`config.mk`:
```
export PLATFORM = asap7
export DESIGN_NAME = fifo_stream_reader
export DESIGN_NICKNAME = d
export VERILOG_FILES = /design/src/rtl/fifo_stream_reader.sv
export SDC_FILE = /design/constraint.sdc
export NUM_CORES = 1
export LEC_CHECK = 0
export ABC_CLOCK_PERIOD_IN_PS = 200
export BUFFER_PORTS_ARGS = -buffer_cell BUFx2_ASAP7_75t_R
export CORE_MARGIN = 1.2
export CORE_UTILIZATION = 30
export CORNER = BC
export DETAILED_ROUTE_END_ITERATION = 10
export GPL_TIMING_DRIVEN = 0
export PLACE_DENSITY = 0.6
export REMOVE_ABC_BUFFERS = 1
export SLEW_MARGIN = 10
export SYNTH_ARGS = -nofsm -noshare
export SYNTH_HDL_FRONTEND = slang
export SYNTH_SLANG_ARGS = --single-unit
```
`constraint.sdc`:
```
# times in ps, capacitances in fF
create_clock -name clk -period 200 [get_ports clk]
set_clock_uncertainty 5 [all_clocks]
set_input_delay 10 -clock clk [delete_from_list [all_inputs] [get_ports clk]]
set_output_delay 10 -clock clk [all_outputs]
set_load 5 [all_outputs]
```
`src/rtl/fifo_stream_reader.sv`:
```
// Drains a standard-mode synchronous FIFO into a valid/ready stream through a small
// prefetch buffer that absorbs the FIFO read latency, with a word counter and sticky error flags.
module fifo_stream_reader #(
  parameter int unsigned G_DATAWIDTH  = 16,
  parameter int unsigned G_RD_LATENCY = 1,
  parameter int unsigned G_CNTWIDTH   = 32
) (
  input  logic                   clk,
  input  logic                   srst,
  input  logic [G_DATAWIDTH-1:0] fifo_dout,
  input  logic                   fifo_empty,
  input  logic                   fifo_rd_rst_busy,
  input  logic                   fifo_overflow,
  input  logic                   fifo_underflow,
  output logic                   fifo_rd_en,
  output logic [G_DATAWIDTH-1:0] m_data,
  output logic                   m_valid,
  input  logic                   m_ready,
  input  logic                   cnt_clr,
  output logic [G_CNTWIDTH-1:0]  word_count,
  output logic                   err_overflow,
  output logic                   err_underflow
);

  localparam int unsigned Depth = G_RD_LATENCY + 1;
  localparam int unsigned PtrW  = (Depth > 1) ? $clog2(Depth) : 1;
  localparam int unsigned CntW  = $clog2(Depth + 1);
  localparam logic [CntW:0]   DepthC  = (CntW + 1)'(Depth);
  localparam logic [PtrW-1:0] LastPtr = PtrW'(Depth - 1);

  logic [G_DATAWIDTH-1:0] buf_q [Depth];
  logic [G_DATAWIDTH-1:0] buf_d [Depth];
  logic [PtrW-1:0]        head_q, head_d, tail_q, tail_d;
  logic [CntW-1:0]        buf_cnt_q, buf_cnt_d;
  logic [G_RD_LATENCY-1:0] rd_pipe_q, rd_pipe_d;
  logic [G_CNTWIDTH-1:0]  word_count_q, word_count_d;
  logic                   err_overflow_q, err_overflow_d;
  logic                   err_underflow_q, err_underflow_d;
  logic [CntW:0]          inflight;
  logic                   pop, capture;

  function automatic logic [PtrW-1:0] ptr_inc(input logic [PtrW-1:0] p);
    return (p == LastPtr) ? '0 : p + PtrW'(1);
  endfunction

  assign m_valid       = (buf_cnt_q != '0);
  assign m_data        = buf_q[head_q];
  assign word_count    = word_count_q;
  assign err_overflow  = err_overflow_q;
  assign err_underflow = err_underflow_q;
  assign pop           = m_valid & m_ready;
  assign capture       = rd_pipe_q[G_RD_LATENCY-1];

  always_comb begin
    inflight = '0;
    for (int i = 0; i < int'(G_RD_LATENCY); i++) begin
      inflight = inflight + (CntW + 1)'(rd_pipe_q[i]);
    end
  end

  // Credit check: buf_cnt + inflight - pop < Depth, rearranged to avoid underflow.
  assign fifo_rd_en = !srst && !fifo_empty && !fifo_rd_rst_busy &&
                      (({1'b0, buf_cnt_q} + inflight) < (DepthC + (CntW + 1)'(pop)));

  always_comb begin
    rd_pipe_d    = '0;
    rd_pipe_d[0] = fifo_rd_en;
    for (int i = 1; i < int'(G_RD_LATENCY); i++) begin
      rd_pipe_d[i] = rd_pipe_q[i-1];
    end

    buf_d     = buf_q;
    head_d    = head_q;
    tail_d    = tail_q;
    buf_cnt_d = buf_cnt_q;
    if (capture) begin
      buf_d[tail_q] = fifo_dout;
      tail_d        = ptr_inc(tail_q);
    end
    if (pop) begin
      head_d = ptr_inc(head_q);
    end
    case ({capture, pop})
      2'b10:   buf_cnt_d = buf_cnt_q + CntW'(1);
      2'b01:   buf_cnt_d = buf_cnt_q - CntW'(1);
      default: buf_cnt_d = buf_cnt_q;
    endcase

    if (cnt_clr) begin
      word_count_d = '0;
    end else if (pop) begin
      word_count_d = word_count_q + G_CNTWIDTH'(1);
    end else begin
      word_count_d = word_count_q;
    end

    err_overflow_d  = err_overflow_q | fifo_overflow;
    err_underflow_d = err_underflow_q | fifo_underflow | (fifo_rd_en & fifo_empty);
  end

  always_ff @(posedge clk) begin
    if (srst) begin
      for (int i = 0; i < int'(Depth); i++) begin
        buf_q[i] <= '0;
      end
      head_q          <= '0;
      tail_q          <= '0;
      buf_cnt_q       <= '0;
      rd_pipe_q       <= '0;
      word_count_q    <= '0;
      err_overflow_q  <= 1'b0;
      err_underflow_q <= 1'b0;
    end else begin
      buf_q           <= buf_d;
      head_q          <= head_d;
      tail_q          <= tail_d;
      buf_cnt_q       <= buf_cnt_d;
      rd_pipe_q       <= rd_pipe_d;
      word_count_q    <= word_count_d;
      err_overflow_q  <= err_overflow_d;
      err_underflow_q <= err_underflow_d;
    end
  end

endmodule
```
`asap7_excerpts/config.mk`:
```
# Excerpt of asap7/config.mk
# A value set with ?= is a default, which the design's own settings replace.
export DONT_USE_CELLS          = *x1p*_ASAP7* *xp*_ASAP7*
export DONT_USE_CELLS          += SDF* ICG*
export MIN_ROUTING_LAYER       ?= M2
export MIN_CLK_ROUTING_LAYER   ?= M4
export MAX_ROUTING_LAYER       ?= M7
```
`asap7_excerpts/tech.lef`:
```
# Excerpt of asap7/lef/asap7_tech_1x_201209.lef
LAYER M2
  TYPE ROUTING ;
  DIRECTION HORIZONTAL ;
  WIDTH 0.018 ;
  PITCH 0.045 0.036 ;
END M2
LAYER M3
  TYPE ROUTING ;
  DIRECTION VERTICAL ;
  PITCH 0.036 ;
  WIDTH 0.018 ;
END M3
LAYER M4
  TYPE ROUTING ;
  DIRECTION HORIZONTAL ;
  PITCH 0.048 ;
  WIDTH 0.024 ;
END M4
LAYER M5
  TYPE ROUTING ;
  DIRECTION VERTICAL ;
  PITCH 0.048 ;
  WIDTH 0.024 ;
END M5
LAYER M6
  TYPE ROUTING ;
  DIRECTION HORIZONTAL ;
  PITCH 0.064 ;
  WIDTH 0.032 ;
END M6
LAYER M7
  TYPE ROUTING ;
  DIRECTION VERTICAL ;
  PITCH 0.064 ;
  WIDTH 0.032 ;
  TYPE ROUTING ;
  DIRECTION VERTICAL ;
END M7
# Excerpt of asap7/lef/asap7sc7p5t_28_R_1x_220121a.lef
SITE asap7sc7p5t
  CLASS CORE ;
  SIZE 0.054 BY 0.270 ;
END asap7sc7p5t
```
`asap7_excerpts/setRC.tcl`:
```
# Excerpt of asap7/setRC.tcl
# Resistance in kohm and capacitance in fF, per um of wire. Final timing uses extracted values instead.
set_layer_rc -layer M2 -resistance 4.62311E-02 -capacitance 1.84542E-01
set_layer_rc -layer M3 -resistance 3.63251E-02 -capacitance 1.53955E-01
set_layer_rc -layer M4 -resistance 2.03083E-02 -capacitance 1.89434E-01
set_layer_rc -layer M5 -resistance 1.93005E-02 -capacitance 1.71593E-01
set_layer_rc -layer M6 -resistance 1.18619E-02 -capacitance 1.76146E-01
set_layer_rc -layer M7 -resistance 1.25311E-02 -capacitance 1.47030E-01
set_wire_rc -signal -resistance 3.23151E-02 -capacitance 1.73323E-01
set_wire_rc -clock -resistance 5.13971E-02 -capacitance 1.44549E-01
```
`asap7_excerpts/cells.lib`:
```
/* An excerpt, not the whole library; the values are those that the flow read. It holds, for a
   selection of cell families, the type with the most total area after synthesis (run 1). Some cells
   of the worst setup path after synthesis (run 1) are included. Some of that path's arcs have their
   delay table, with only the index points near the path's slews and loads. All files have the units
   and conditions of the first. Other cells, attributes and tables are omitted. */
/* asap7/lib/NLDM/asap7sc7p5t_INVBUF_RVT_FF_nldm_220122.lib.gz */
library (asap7sc7p5t_INVBUF_RVT_FF_nldm_211120) {
  delay_model : table_lookup;
  capacitive_load_unit (1,ff);
  leakage_power_unit : "1pW";
  time_unit : "1ps";
  voltage_unit : "1V";
  nom_temperature : 0;
  nom_voltage : 0.77;
  operating_conditions (PVT_0P77V_0C) {
    process : 1;
    temperature : 0;
    voltage : 0.77;
  }
  lu_table_template (delay_template_7x7_x1) {
    variable_1 : input_net_transition;
    variable_2 : total_output_net_capacitance;
  }
  cell (BUFx3_ASAP7_75t_R) {
    area : 0.08748;
    pin (Y) {
      direction : output;
      function : "A";
      max_capacitance : 92.16;
      timing () {
        related_pin : "A";
        timing_sense : positive_unate;
        timing_type : combinational;
        cell_fall (delay_template_7x7_x1) {
          index_1 ("10, 20, 40");
          index_2 ("2.88, 5.76, 11.52");
          values ( \
            "15.4008, 18.1104, 22.91", \
            "18.4813, 21.196, 26.0084", \
            "23.1935, 26.0286, 30.9357" \
          );
        }
      }
    }
    pin (A) {
      direction : input;
      capacitance : 0.693513;
      rise_capacitance : 0.693366;
      fall_capacitance : 0.693513;
    }
  }
}
/* asap7/lib/NLDM/asap7sc7p5t_OA_RVT_FF_nldm_211120.lib.gz */
library (asap7sc7p5t_OA_RVT_FF_nldm_211120) {
  cell (OA211x2_ASAP7_75t_R) {
    area : 0.11664;
    leakage_power () {
      value : 109.87;
    }
    pin (Y) {
      direction : output;
      function : "(A1 * B * C) + (A2 * B * C)";
      max_capacitance : 92.16;
    }
    pin (A1) {
      direction : input;
      capacitance : 0.541166;
      rise_capacitance : 0.536639;
      fall_capacitance : 0.541166;
    }
    pin (A2) {
      direction : input;
      capacitance : 0.570419;
      rise_capacitance : 0.570067;
      fall_capacitance : 0.570419;
    }
    pin (B) {
      direction : input;
      capacitance : 0.437017;
      rise_capacitance : 0.437017;
      fall_capacitance : 0.430291;
    }
    pin (C) {
      direction : input;
      capacitance : 0.447261;
      rise_capacitance : 0.447261;
      fall_capacitance : 0.439142;
    }
  }
}
/* asap7/lib/NLDM/asap7sc7p5t_SIMPLE_RVT_FF_nldm_211120.lib.gz */
library (asap7sc7p5t_SIMPLE_RVT_FF_nldm_250407) {
  lu_table_template (delay_template_7x7) {
    variable_1 : input_net_transition;
    variable_2 : total_output_net_capacitance;
  }
  cell (NAND2x1_ASAP7_75t_R) {
    area : 0.08748;
    cell_leakage_power : 73.0228;
    leakage_power () {
      value : 73.0228;
    }
    pin (Y) {
      direction : output;
      function : "(!A) + (!B)";
      max_capacitance : 46.08;
      timing () {
        related_pin : "B";
        timing_sense : negative_unate;
        timing_type : combinational;
        cell_rise (delay_template_7x7) {
          index_1 ("10, 20");
          index_2 ("0.72, 1.44");
          values ( \
            "7.80387, 9.91639", \
            "10.0462, 12.84" \
          );
        }
      }
    }
    pin (A) {
      direction : input;
      capacitance : 1.07898;
      rise_capacitance : 1.07898;
      fall_capacitance : 1.04531;
    }
    pin (B) {
      direction : input;
      capacitance : 1.08055;
      rise_capacitance : 1.07894;
      fall_capacitance : 1.08055;
    }
  }
  cell (OR3x1_ASAP7_75t_R) {
    area : 0.08748;
    pin (Y) {
      direction : output;
      function : "(A) + (B) + (C)";
      max_capacitance : 46.08;
      timing () {
        related_pin : "B";
        timing_sense : positive_unate;
        timing_type : combinational;
        cell_fall (delay_template_7x7) {
          index_1 ("10, 20, 40, 80");
          index_2 ("0.72, 1.44, 2.88");
          values ( \
            "20.2748, 22.8326, 27.0857", \
            "22.4748, 25.0305, 29.2927", \
            "25.9875, 28.6273, 33.0291", \
            "31.447, 34.216, 38.7115" \
          );
        }
      }
    }
    pin (A) {
      direction : input;
      capacitance : 0.653695;
      rise_capacitance : 0.653695;
      fall_capacitance : 0.652467;
    }
    pin (B) {
      direction : input;
      capacitance : 0.613187;
      rise_capacitance : 0.60146;
      fall_capacitance : 0.613187;
    }
    pin (C) {
      direction : input;
      capacitance : 0.646268;
      rise_capacitance : 0.633163;
      fall_capacitance : 0.646268;
    }
  }
  cell (OR4x1_ASAP7_75t_R) {
    area : 0.10206;
    pin (Y) {
      direction : output;
      function : "(A) + (B) + (C) + (D)";
      max_capacitance : 46.08;
      timing () {
        related_pin : "B";
        timing_sense : positive_unate;
        timing_type : combinational;
        cell_fall (delay_template_7x7) {
          index_1 ("10, 20");
          index_2 ("1.44, 2.88, 5.76");
          values ( \
            "27.5613, 32.2623, 40.1823", \
            "29.6945, 34.3977, 42.3257" \
          );
        }
      }
    }
    pin (A) {
      direction : input;
      capacitance : 0.65693;
      rise_capacitance : 0.65693;
      fall_capacitance : 0.65538;
    }
    pin (B) {
      direction : input;
      capacitance : 0.613645;
      rise_capacitance : 0.602144;
      fall_capacitance : 0.613645;
    }
    pin (C) {
      direction : input;
      capacitance : 0.612334;
      rise_capacitance : 0.599666;
      fall_capacitance : 0.612334;
    }
    pin (D) {
      direction : input;
      capacitance : 0.630443;
      rise_capacitance : 0.61667;
      fall_capacitance : 0.630443;
    }
  }
  cell (OR4x2_ASAP7_75t_R) {
    area : 0.11664;
    pin (Y) {
      direction : output;
      function : "(A) + (B) + (C) + (D)";
      max_capacitance : 92.16;
      timing () {
        related_pin : "B";
        timing_sense : positive_unate;
        timing_type : combinational;
        cell_fall (delay_template_7x7) {
          index_1 ("10, 20, 40, 80");
          index_2 ("2.88, 5.76, 11.52");
          values ( \
            "34.1029, 39.3493, 47.9398", \
            "36.2135, 41.4584, 50.0531", \
            "40.6596, 45.8911, 54.5205", \
            "47.8801, 53.2879, 62.0729" \
          );
        }
      }
    }
    pin (A) {
      direction : input;
      capacitance : 0.656953;
      rise_capacitance : 0.656953;
      fall_capacitance : 0.655805;
    }
    pin (B) {
      direction : input;
      capacitance : 0.61397;
      rise_capacitance : 0.602273;
      fall_capacitance : 0.61397;
    }
    pin (C) {
      direction : input;
      capacitance : 0.611683;
      rise_capacitance : 0.599487;
      fall_capacitance : 0.611683;
    }
    pin (D) {
      direction : input;
      capacitance : 0.629715;
      rise_capacitance : 0.616013;
      fall_capacitance : 0.629715;
    }
  }
  cell (OR5x1_ASAP7_75t_R) {
    area : 0.11664;
    pin (Y) {
      direction : output;
      function : "(A) + (B) + (C) + (D) + (E)";
      max_capacitance : 46.08;
      timing () {
        related_pin : "E";
        timing_sense : positive_unate;
        timing_type : combinational;
        cell_fall (delay_template_7x7) {
          index_1 ("10, 20");
          index_2 ("0.72, 1.44");
          values ( \
            "32.3439, 35.5111", \
            "33.7983, 36.968" \
          );
        }
      }
    }
    pin (A) {
      direction : input;
      capacitance : 0.56734;
      rise_capacitance : 0.56734;
      fall_capacitance : 0.565436;
    }
    pin (B) {
      direction : input;
      capacitance : 0.522478;
      rise_capacitance : 0.511084;
      fall_capacitance : 0.522478;
    }
    pin (C) {
      direction : input;
      capacitance : 0.520474;
      rise_capacitance : 0.508527;
      fall_capacitance : 0.520474;
    }
    pin (D) {
      direction : input;
      capacitance : 0.52088;
      rise_capacitance : 0.508005;
      fall_capacitance : 0.52088;
    }
    pin (E) {
      direction : input;
      capacitance : 0.561649;
      rise_capacitance : 0.547954;
      fall_capacitance : 0.561649;
    }
  }
}
/* asap7/lib/NLDM/asap7sc7p5t_SEQ_RVT_FF_nldm_220123.lib */
library (asap7sc7p5t_SEQ_RVT_FF_nldm_220123) {
  lu_table_template (delay_template_7x7) {
    variable_1 : input_net_transition;
    variable_2 : total_output_net_capacitance;
  }
  cell (DFFHQNx1_ASAP7_75t_R) {
    area : 0.2916;
    leakage_power () {
      value : 150.698;
    }
    pin (QN) {
      direction : output;
      function : "IQN";
      max_capacitance : 46.08;
      timing () {
        related_pin : "CLK";
        timing_sense : non_unate;
        timing_type : rising_edge;
        cell_fall (delay_template_7x7) {
          index_1 ("5, 10, 20");
          index_2 ("2.88, 5.76, 11.52");
          values ( \
            "41.5655, 50.4255, 65.2031", \
            "43.095, 51.954, 66.7169", \
            "45.8049, 54.6668, 69.46" \
          );
        }
      }
    }
    pin (CLK) {
      direction : input;
      capacitance : 0.52201;
      rise_capacitance : 0.517449;
      fall_capacitance : 0.52201;
    }
    pin (D) {
      direction : input;
      capacitance : 0.62135;
      rise_capacitance : 0.62135;
      fall_capacitance : 0.619256;
    }
    ff (IQN,IQNN) {
      clocked_on : "CLK";
      next_state : "!D";
    }
  }
}
```
Cells and area after synthesis (run 1), for the excerpt's cell types
- cells by type (library cell ; number ; area (um^2)):
    DFFHQNx1 ; 71 ; 20.704
    NAND2x1 ; 57 ; 4.986
    OA211x2 ; 32 ; 3.732
    OR4x1 ; 20 ; 2.041
    OR3x1 ; 22 ; 1.925
    OR5x1 ; 9 ; 1.050
    BUFx3 ; 2 ; 0.175
    OR4x2 ; 1 ; 0.117
    other types (13) ; 172 ; 14.740
    all cells ; 386 ; 49.470

Slew, load and delay along the worst setup path after synthesis (run 1)
No wires, ideal clock.
- path kind: register -> register
- launch clock arrival: 0.0 ps
- arcs (library cell ; timing arc ; transitions ; input transition (ps) ; load capacitance (fF) ; cell delay (ps) ; arrival at the output (ps)):
    DFFHQNx1 ; CLK->QN ; rise->fall ; 0.0 ; 4.18 ; 44.0 ; 44.0
    OR4x2 ; B->Y ; fall->fall ; 30.8 ; 4.20 ; 41.0 ; 85.1
    OR5x1 ; E->Y ; fall->fall ; 19.5 ; 0.69 ; 33.6 ; 118.7
    BUFx3 ; A->Y ; fall->fall ; 11.3 ; 4.85 ; 17.7 ; 136.3
    OR4x1 ; B->Y ; fall->fall ; 11.4 ; 3.39 ; 34.0 ; 170.3
    OR3x1 ; B->Y ; fall->fall ; 23.1 ; 1.08 ; 24.3 ; 194.6
    NAND2x1 ; B->Y ; fall->rise ; 10.5 ; 0.62 ; 7.6 ; 202.2
- data arrival time: 202.2 ps
- required time: 179.6 ps
- slack: -22.6 ps

==> reports/qor.txt, run 1 <==
GPL Wtd Cong: 0.509
Max Root-Sink Buffers: 2
DR WL M4: 109 um
Filler Cell Count: 815
Wirelength per Cell: 1.70 um
Worst Path Max Fanout: 8
Post-DR vias/cell: 5.99
Placement Cell Area: 56.1 um2
Post-route cell area: 65.8 um2
Final setup margin: -8.26 ps
Drt pass-1 iters: 3
Setup Crit Path Kind: reg -> reg
Largest net degree at the start of global routing: 39
Slew of the pin with the lowest slew margin: 164 ps
Setup crit start kind: flip-flop
Failing checks: setup timing
Synthesized area: 49.5 um2
DP HPWL: 692 um
Total track usage: 5.75%
Clock slew at reported path FFs: 18 ps
R2R Setup Slk: -8 ps
Total CTS buffers: 9
Max VDD drop: 6190 uV
Most common cell after layout, fill and taps aside: BUFx2
Slew Limit Fails: 0
HP Class: in -> reg
I/O pin total: 76
Syn-to-layout area delta: 33.0%
F_max: 4800 MHz
Mapped Cells: 386
Share of layout cells above drive strength 1: 54.4%
Max Cap Viol: 0
Number of antenna diodes: 0
Max incr delay on CP: 46 ps
Clock sink count: 71
Final hold viol count: 0
ANT nets after route: 0
Critical Path RT: 234 ps
M3 routed WL: 516 um
Crit-path cells: OR4x2 > OR5x2 > OR4x1 > OR3x1 > NAND2x1
Period utilisation layout: 104%
Pre-CTS setup slack: -40.6 ps
M2 Wirelength: 433 um
Slew HR: 48.9%
Total Nets Final: 563
PwrDens: 19500 nW/um2
WP buf/inv: 0
DRC Markers: 0
Chip height: 15.2 um
DIE AREA: 232 um2
Most frequent cells in the layout: BUFx2 (138), DFFHQNx1 (67), NAND2x1 (56)
Final setup viols: 9
Root Driver: BUFx4
CP max stage cell: OR5x2
#FFs+latches synth: 71
Register area share after synthesis: 41.9%
H-tree level count: 3
Vias in the first global route: 3812
TritonCTS clock tree: done
Die width: 15.2 um
Core area: 162 um2
YS warnings: 1
Min Tclk post-route: 208 ps
Port bufs: 75
Final core occ: 40.5%
Initial DRC Count: 87
DRT Wirelength: 1090 um
Starting density of the core: 30.5%
Hold_ws: 1.90 ps
CP delay by family, top: simple AND/OR/NAND/NOR gates
RSZ-0062 raised after global routing: yes
Lkg Pwr: 45.0 nW
Arrival @ worst endpoint: 242 ps
First-pass GRT wire length: 1740 um
Core Rows: 47
Via Count: 3822
Grt total ovfl: 0
Yosys cell types: 21
CP Capture Type: flip-flop
Clk Latency, worst-skew pair: 47 ps
Status: finished, violations left
Synth Area per Inst: 0.128 um2
where the power goes:
part / total (mW) / switching (mW) / internal, mW
Clock: 0.521 / 0.203 / 0.318
Combinational: 0.200 / 0.0976 / 0.102
Sequential: 0.561 / 0.0105 / 0.551
Total: 1.28 / 0.311 / 0.971
registers in the layout, summed over array words and instances, names as in the netlist:
signal and flops:
capture 1, word_count 32, tail_q 1, head_q 1, buf_q 32, buf_cnt_q 2, err_underflow 1, err_overflow 1
cell families after synthesis:
| logic type | after synthesis | share of synthesized area, % |
|---|---|---|
| flops | 71 | 41.9 |
| simple gates | 156 | 28.8 |
| compound gates | 59 | 13.3 |
| xor+xnor | 25 | 8.16 |
| buf+inv | 75 | 7.93 |
metrics by stage:
stage	power, mW	setup TNS [ps]	std cells
final	1.28	-26.9	638
after global routing	1.31	-60.5	638
after CTS	1.29	-38.4	628
after detailed placement	0.749	-715	534
after global placement	0.748	-675	534
after floorplan	0.703	-178	365
worst min-delay path, cell delays in order:
cell and delay, ps:
BUFx2 10, BUFx2 12, BUFx2 13, OA211x2 21
synth_stat cells (all sizes together):
| cell type | n | share of area, % |
|---|---|---|
| NOR2 | 3 | 0.53 |
| OR5 | 9 | 2.1 |
| AND3 | 11 | 1.9 |
| OR3 | 22 | 3.9 |
| XNOR2 | 22 | 7.2 |
| XOR2 | 3 | 0.97 |
| BUF | 21 | 3.2 |
| AO21 | 1 | 0.18 |
| OR4 | 21 | 4.4 |
| OA21 | 19 | 3.9 |
| DFFHQN | 71 | 42 |
| AOI21 | 1 | 0.24 |
| AND2 | 26 | 4.6 |
| OA211 | 32 | 7.5 |
| NAND2 | 57 | 10 |
| OAI21 | 6 | 1.4 |
| INV | 54 | 4.8 |
| OR2 | 7 | 1.2 |
worst paths after layout:
check                 start              to  depth (start not counted)
min            fifo_dout[2]       buf_q[18]                          4
max reg2reg   word_count[5]  word_count[31]                          5
max           word_count[5]  word_count[31]                          5
min reg2reg  word_count[30]  word_count[31]                          2
layer usage:
layer	vias up	part of all wire, %	GRT usage [%]
M3	190	47	11.4
M1	1585	-	-
M6	0	0	0
M2	2011	40	12.2
M5	0	2.6	1.48
M7	-	0	0
M4	36	10	2.89
timing repair:
action                                  CTS  global route
hold endpoints to repair                 36             7
cloned                                    0             1
setup buffers                            20             5
endpoints found under the setup margin   50            14
pin swaps                                 9            11
resized for setup                        10             2
hold buffers                             58             4
final cells by class:
| cell class | count | area [um2] | share of cell area (%) |
|---|---|---|---|
| multi-input cells | 241 | 25.1 | 38.2 |
| flip-flops and latches | 71 | 20.8 | 31.6 |
| repair buffers | 162 | 12.3 | 18.7 |
| well taps | 94 | 2.74 | 4.17 |
| inverters | 54 | 2.36 | 3.59 |
| clock buffers | 14 | 2.33 | 3.55 |
| clock inverters | 2 | 0.146 | 0.222 |
No activity file was read; power rests on OpenSTA's default activity.
==> inputs of run 2 (changes only) <==
- ABC_CLOCK_PERIOD_IN_PS: 200 -> 222
- PLACE_DENSITY: 0.6 -> 0.58
- clock period: 200 -> 222 ps (I/O delays scaled with it)
==> reports/qor.txt, run 2 (synthesis gave the netlist of run 1 again) <==
PwrDens: 17400 nW/um2 (was 19500 nW/um2)
Setup TNS: 0 ps (was -26.9 ps)
CP max stage cell: DFFHQNx2 (was OR5x2)
DP HPWL: 704 um (was 692 um)
Final hold viol count: 0 (unchanged)
Port bufs: 75 (unchanged)
Crit path top cell by count: OR4x1
Number of antenna diodes: 0 (unchanged)
H-tree level count: 3 (unchanged)
Worst Path Max Fanout: 4 (was 8)
Pwr Total: 1.09 mW (was 1.28 mW)
Crit. Startpoint: word_count[4] (was word_count[5])
Root Driver: BUFx4 (unchanged)
DIE AREA: 232 um2 (unchanged)
DRT Wirelength: 1050 um (was 1090 um)
Max incr delay on CP: 47 ps (was 46 ps)
Vias in the first global route: 3539 (was 3812)
Chip height: 15.2 um (unchanged)
Final core occ: 38.6% (was 40.5%)
Max VDD drop: 5340 uV (was 6190 uV)
Setup crit start kind: flip-flop (unchanged)
Initial DRC Count: 88 (was 87)
Most common cell after layout, fill and taps aside: BUFx2 (unchanged)
DRC Markers: 0 (unchanged)
First-pass GRT wire length: 1680 um (was 1740 um)
Int Power: 0.824 mW (was 0.971 mW)
Total Nets Final: 530 (was 563)
Clock Power Share: 38.2% (was 40.6%)
Slew HR: 46.9% (was 48.9%)
Die width: 15.2 um (unchanged)
F_max: 4580 MHz (was 4800 MHz)
ANT nets after route: 0 (unchanged)
Critical Path Sink: word_count[11] (was word_count[31])
Status: finished clean (was finished, violations left)
Clock slew at reported path FFs: 18 ps (about the same)
Hold_ws: 3.00 ps (was 1.90 ps)
Max Root-Sink Buffers: 2 (unchanged)
Post-Place Cells: 534 (unchanged)
Max Cap Viol: 0 (unchanged)
Sw frac: 24.5% (was 24.2%)
Arrival @ worst endpoint: 252 ps (was 242 ps)
I/O pin total: 76 (unchanged)
Grt total ovfl: 0 (unchanged)
Core Rows: 47 (unchanged)
GPL Wtd Cong: 0.521 (was 0.509)
Post-DR vias/cell: 6.07 (was 5.99)
HP Class: in -> reg (unchanged)
Final Non-Filler Cells: 605 (was 638)
Comb power frac: 14.9% (was 15.6%)
Final setup viols: 0 (was 9)
R2R Setup Slk: 4 ps (was -8 ps)
Via Count: 3675 (was 3822)
Total CTS buffers: 9 (unchanged)
Slew Limit Fails: 0 (unchanged)
CP delay by family, top: simple AND/OR/NAND/NOR gates (unchanged)
Wirelength per Cell: 1.74 um (was 1.70 um)
Critical Path RT: 256 ps (was 234 ps)
Setup Crit Path Kind: reg -> reg (unchanged)
Drt pass-1 iters: 4 (was 3)
Crit-path cells: BUFx6f > BUFx3 > OR4x1 > OR4x1 > OR5x1 > XNOR2x2 > AND2x2 (was OR4x2 > OR5x2 > OR4x1 > OR3x1 > NAND2x1)
Slew of the pin with the lowest slew margin: 170 ps (was 164 ps)
Syn-to-layout area delta: 26.8% (was 33.0%)
Largest net degree at the start of global routing: 39 (unchanged)
Most frequent cells in the layout: BUFx2 (120), DFFHQNx1 (67), NAND2x1 (56) (was BUFx2 (138), DFFHQNx1 (67), NAND2x1 (56))
Worst flop-to-flop path startpoint: word_count[4] (was word_count[5])
RSZ-0062 raised after global routing: yes (unchanged)
Flop pwr share: 46.9% (was 43.8%)
Share of layout cells above drive strength 1: 51.3% (was 54.4%)
Clock sink count: 71 (unchanged)
Core area: 162 um2 (unchanged)
CP Capture Type: flip-flop (unchanged)
Starting density of the core: 30.5% (unchanged)
Clk Latency, worst-skew pair: 47 ps (about the same)
WP buf/inv: 2 (was 0)
Period utilisation layout: 98.3% (was 104%)
Lkg Pwr: 41.4 nW (was 45.0 nW)
Reg-to-Reg End: word_count[11] (was word_count[31])
TritonCTS clock tree: done (unchanged)
Min Tclk post-route: 218 ps (was 208 ps)
Total track usage: 5.61% (was 5.75%)
FF-to-FF path depth: 7 (was 5)
Sw Pwr: 0.267 mW (was 0.311 mW)
Levels on crit path: 7 (was 5)
==> run 2: cell types whose count changed in the layout (fill, tap and decap cells not counted), sizes merged <==
cell and change:
BUF -30, INV -2, OR4 -1
==> run 2: power groups by stage <==
stage / Combinational (mW) / Clock [mW] / Sequential (mW)
global placement: 0.143 / 0 / 0.531
CTS: 0.159 / 0.423 / 0.514
floorplan: 0.104 / 0 / 0.529
finish: 0.162 / 0.417 / 0.511
global route: 0.170 / 0.438 / 0.512
detailed placement: 0.144 / 0 / 0.531
==> run 2: tightest hold or removal path, stage by stage <==
cell     delay (ps)
BUFx2            10
BUFx2            12
BUFx2            13
OA211x2          21
==> run 2: worst min path at each step <==
stage	from	cells past startpoint	endpoint	slack (ps)
final	fifo_dout[8]	4	buf_q[8]	3
after global routing	fifo_dout[9]	4	buf_q[25]	0.1
after CTS	fifo_rd_rst_busy	5	capture	0.4
after detailed placement	fifo_underflow	2	err_underflow	23
after global placement	fifo_overflow	2	err_overflow	23
after floorplan	fifo_overflow	1	err_overflow	11
==> run 2: per-stage QoR <==
step	area, um2	worst slack [ps]
floorplan	47.9	-1.60
global placement	56.1	-16.9
detailed placement	56.1	-18.4
CTS	62.1	0.517
global route	62.7	-1.52
finish	62.7	3.72
==> run 2: routing by layer <==
layer	global-route usage, %	routed length (um)
M2	12.6	428
M3	10.3	483
M4	3.32	112
M5	1.29	28
M6	0	0
M7	0	0
==> run 2: cell type report <==
type	instances	area, um2
multi-input combinational	240	24.9
clock buffer	16	2.16
timing repair buffer	130	9.75
sequential	71	20.8
inverter	54	2.36
tap	94	2.74
fill	824	99.7
==> run 2: timing repair <==
action                                  CTS  global route
endpoints found under the setup margin   26            22
endpoints found under the hold margin    36             1
gates resized for setup                   8             2
pin swaps                                 3             1
setup buffers                             6             5
hold buffers                             43             1
==> inputs of run 3 (changes only) <==
- PLACE_DENSITY: 0.58 -> not set
==> reports/qor.txt, run 3 (synthesis gave the netlist of run 1 again) <==
Status: finished clean (unchanged)
H-tree level count: 3 (unchanged)
Setup TNS: 0 ps (unchanged)
Lkg Pwr: 41.1 nW (was 41.4 nW)
PwrDens: 18200 nW/um2 (was 17400 nW/um2)
Grt total ovfl: 0 (unchanged)
F_max: 4600 MHz (was 4580 MHz)
ANT nets after route: 0 (unchanged)
I/O pin total: 76 (unchanged)
Most frequent cells in the layout: BUFx2 (122), DFFHQNx1 (69), NAND2x1 (56) (was BUFx2 (120), DFFHQNx1 (67), NAND2x1 (56))
Hold_ws: 2.89 ps (was 3.00 ps)
Syn-to-layout area delta: 27.1% (was 26.8%)
Final hold viol count: 0 (unchanged)
Max Cap Viol: 0 (unchanged)
Most common cell after layout, fill and taps aside: BUFx2 (unchanged)
Period utilisation layout: 98.0% (was 98.3%)
CP Capture Type: flip-flop (unchanged)
Total CTS buffers: 9 (unchanged)
Setup Crit Path Kind: reg -> reg (unchanged)
GPL Wtd Cong: 0.509 (was 0.521)
Clk Latency, worst-skew pair: 47 ps (about the same)
Slew Limit Fails: 0 (unchanged)
Wirelength per Cell: 1.71 um (was 1.74 um)
HP Class: in -> reg (unchanged)
Final setup viols: 0 (unchanged)
Pwr Total: 1.14 mW (was 1.09 mW)
Post-route cell area: 62.9 um2 (was 62.7 um2)
Clock Power Share: 41.0% (was 38.2%)
TritonCTS clock tree: done (unchanged)
Min Tclk post-route: 218 ps (about the same)
Root Driver: BUFx4 (unchanged)
Critical Path RT: 258 ps (was 256 ps)
Share of layout cells above drive strength 1: 50.8% (was 51.3%)
Max VDD drop: 5560 uV (was 5340 uV)
Slew of the pin with the lowest slew margin: 168 ps (was 170 ps)
Port bufs: 75 (unchanged)
Via Count: 3676 (was 3675)
Die width: 15.2 um (unchanged)
Placement Cell Area: 56.1 um2 (unchanged)
RSZ-0062 raised after global routing: no (was yes)
Sw frac: 24.1% (was 24.5%)
Chip height: 15.2 um (unchanged)
Setup crit start kind: flip-flop (unchanged)
First-pass GRT wire length: 1660 um (was 1680 um)
DRT Wirelength: 1030 um (was 1050 um)
Starting density of the core: 30.5% (unchanged)
Core Rows: 47 (unchanged)
Vias in the first global route: 3595 (was 3539)
Max Root-Sink Buffers: 2 (unchanged)
Core area: 162 um2 (unchanged)
Total track usage: 5.44% (was 5.61%)
Arrival @ worst endpoint: 253 ps (was 252 ps)
Slew HR: 47.5% (was 46.9%)
Total Nets Final: 529 (was 530)
DRC Markers: 0 (unchanged)
Clock slew at reported path FFs: 18 ps (about the same)
DIE AREA: 232 um2 (unchanged)
R2R Setup Slk: 4 ps (about the same)
Clock sink count: 71 (unchanged)
Post-DR vias/cell: 6.09 (was 6.07)
Largest net degree at the start of global routing: 39 (unchanged)
Sw Pwr: 0.275 mW (was 0.267 mW)
Initial DRC Count: 97 (was 88)
Flop pwr share: 44.8% (was 46.9%)
DP HPWL: 692 um (was 704 um)
Drt pass-1 iters: 4 (unchanged)
Comb power frac: 14.3% (was 14.9%)
Number of antenna diodes: 0 (unchanged)
Worst Path Max Fanout: 8 (was 4)
Int Power: 0.866 mW (was 0.824 mW)
-- run 3: changes by cell type in the layout (fill, tap and decap cells not counted) --
cell / previous run / this run
DFFHQNx2: 3 / 1
BUFx2: 120 / 122
BUFx4f: 2 / 0
BUFx3: 9 / 7
INVx3: 0 / 2
BUFx12: 4 / 2
BUFx6f: 2 / 1
BUFx24: 0 / 2
DFFHQNx1: 67 / 69
-- run 3: power by group through the flow --
stage / registers [mW] / clock network, mW / logic [mW]
4_1_cts: 0.513 / 0.476 / 0.158
3_3_place_gp: 0.531 / 0 / 0.143
3_5_place_dp: 0.531 / 0 / 0.144
2_1_floorplan: 0.529 / 0 / 0.104
6_report: 0.511 / 0.467 / 0.163
5_1_grt: 0.512 / 0.489 / 0.170
-- run 3: what timing repair did --
item                                   in CTS  in global routing
gates cloned                                0                  0
setup buffers                               4                  4
pin swaps                                   1                  3
endpoints found under the hold margin      36                  4
resized for setup                           5                  2
setup endpoints to repair                  25                 22
hold buffers                               43                  3
-- run 3: metal layers --
| metal | routed length (um) | GRT usage (%) | part of all wire (%) |
|---|---|---|---|
| M5 | 28 | 1.48 | 2.7 |
| M3 | 477 | 10.5 | 46 |
| M6 | 0 | 0 | 0 |
| M7 | 0 | 0 | 0 |
| M4 | 111 | 2.89 | 11 |
| M2 | 415 | 11.7 | 40 |
-- run 3: final timing paths --
check | startpoint | end | cells past startpoint
setup / recovery | word_count[1] | word_count[25] | 5
hold / removal | fifo_dout[6] | buf_q[22] | 4
hold reg to reg | word_count[30] | word_count[31] | 2
setup reg to reg | word_count[1] | word_count[25] | 5
-- run 3: layout make-up --
| type | count | area, um2 |
|---|---|---|
| inverter | 54 | 2.36 |
| multi-input combinational | 240 | 24.9 |
| clock inverter | 2 | 0.146 |
| tap | 94 | 2.74 |
| timing repair buffer | 129 | 9.58 |
| fill | 807 | 99.6 |
| clock buffer | 14 | 2.33 |
| sequential | 71 | 20.7 |
-- run 3: worst max-delay path, cell delays in order (launching register included) --
cell      delay, ps
DFFHQNx1         47
OR3x1            32
OR4x2            44
OR5x1            44
XNOR2x2          24
AND2x2           14
-- run 3: per-stage QoR --
step / instances / util [%] / worst slack, ps
3_5_place_dp: 534 / 34.6 / -18.6
3_3_place_gp: 534 / 34.6 / -17.0
2_1_floorplan: 365 / - / -1.60
4_1_cts: 597 / 38.3 / 0.796
5_1_grt: 604 / 38.7 / 0.624
6_report: 604 / 38.7 / 4.40
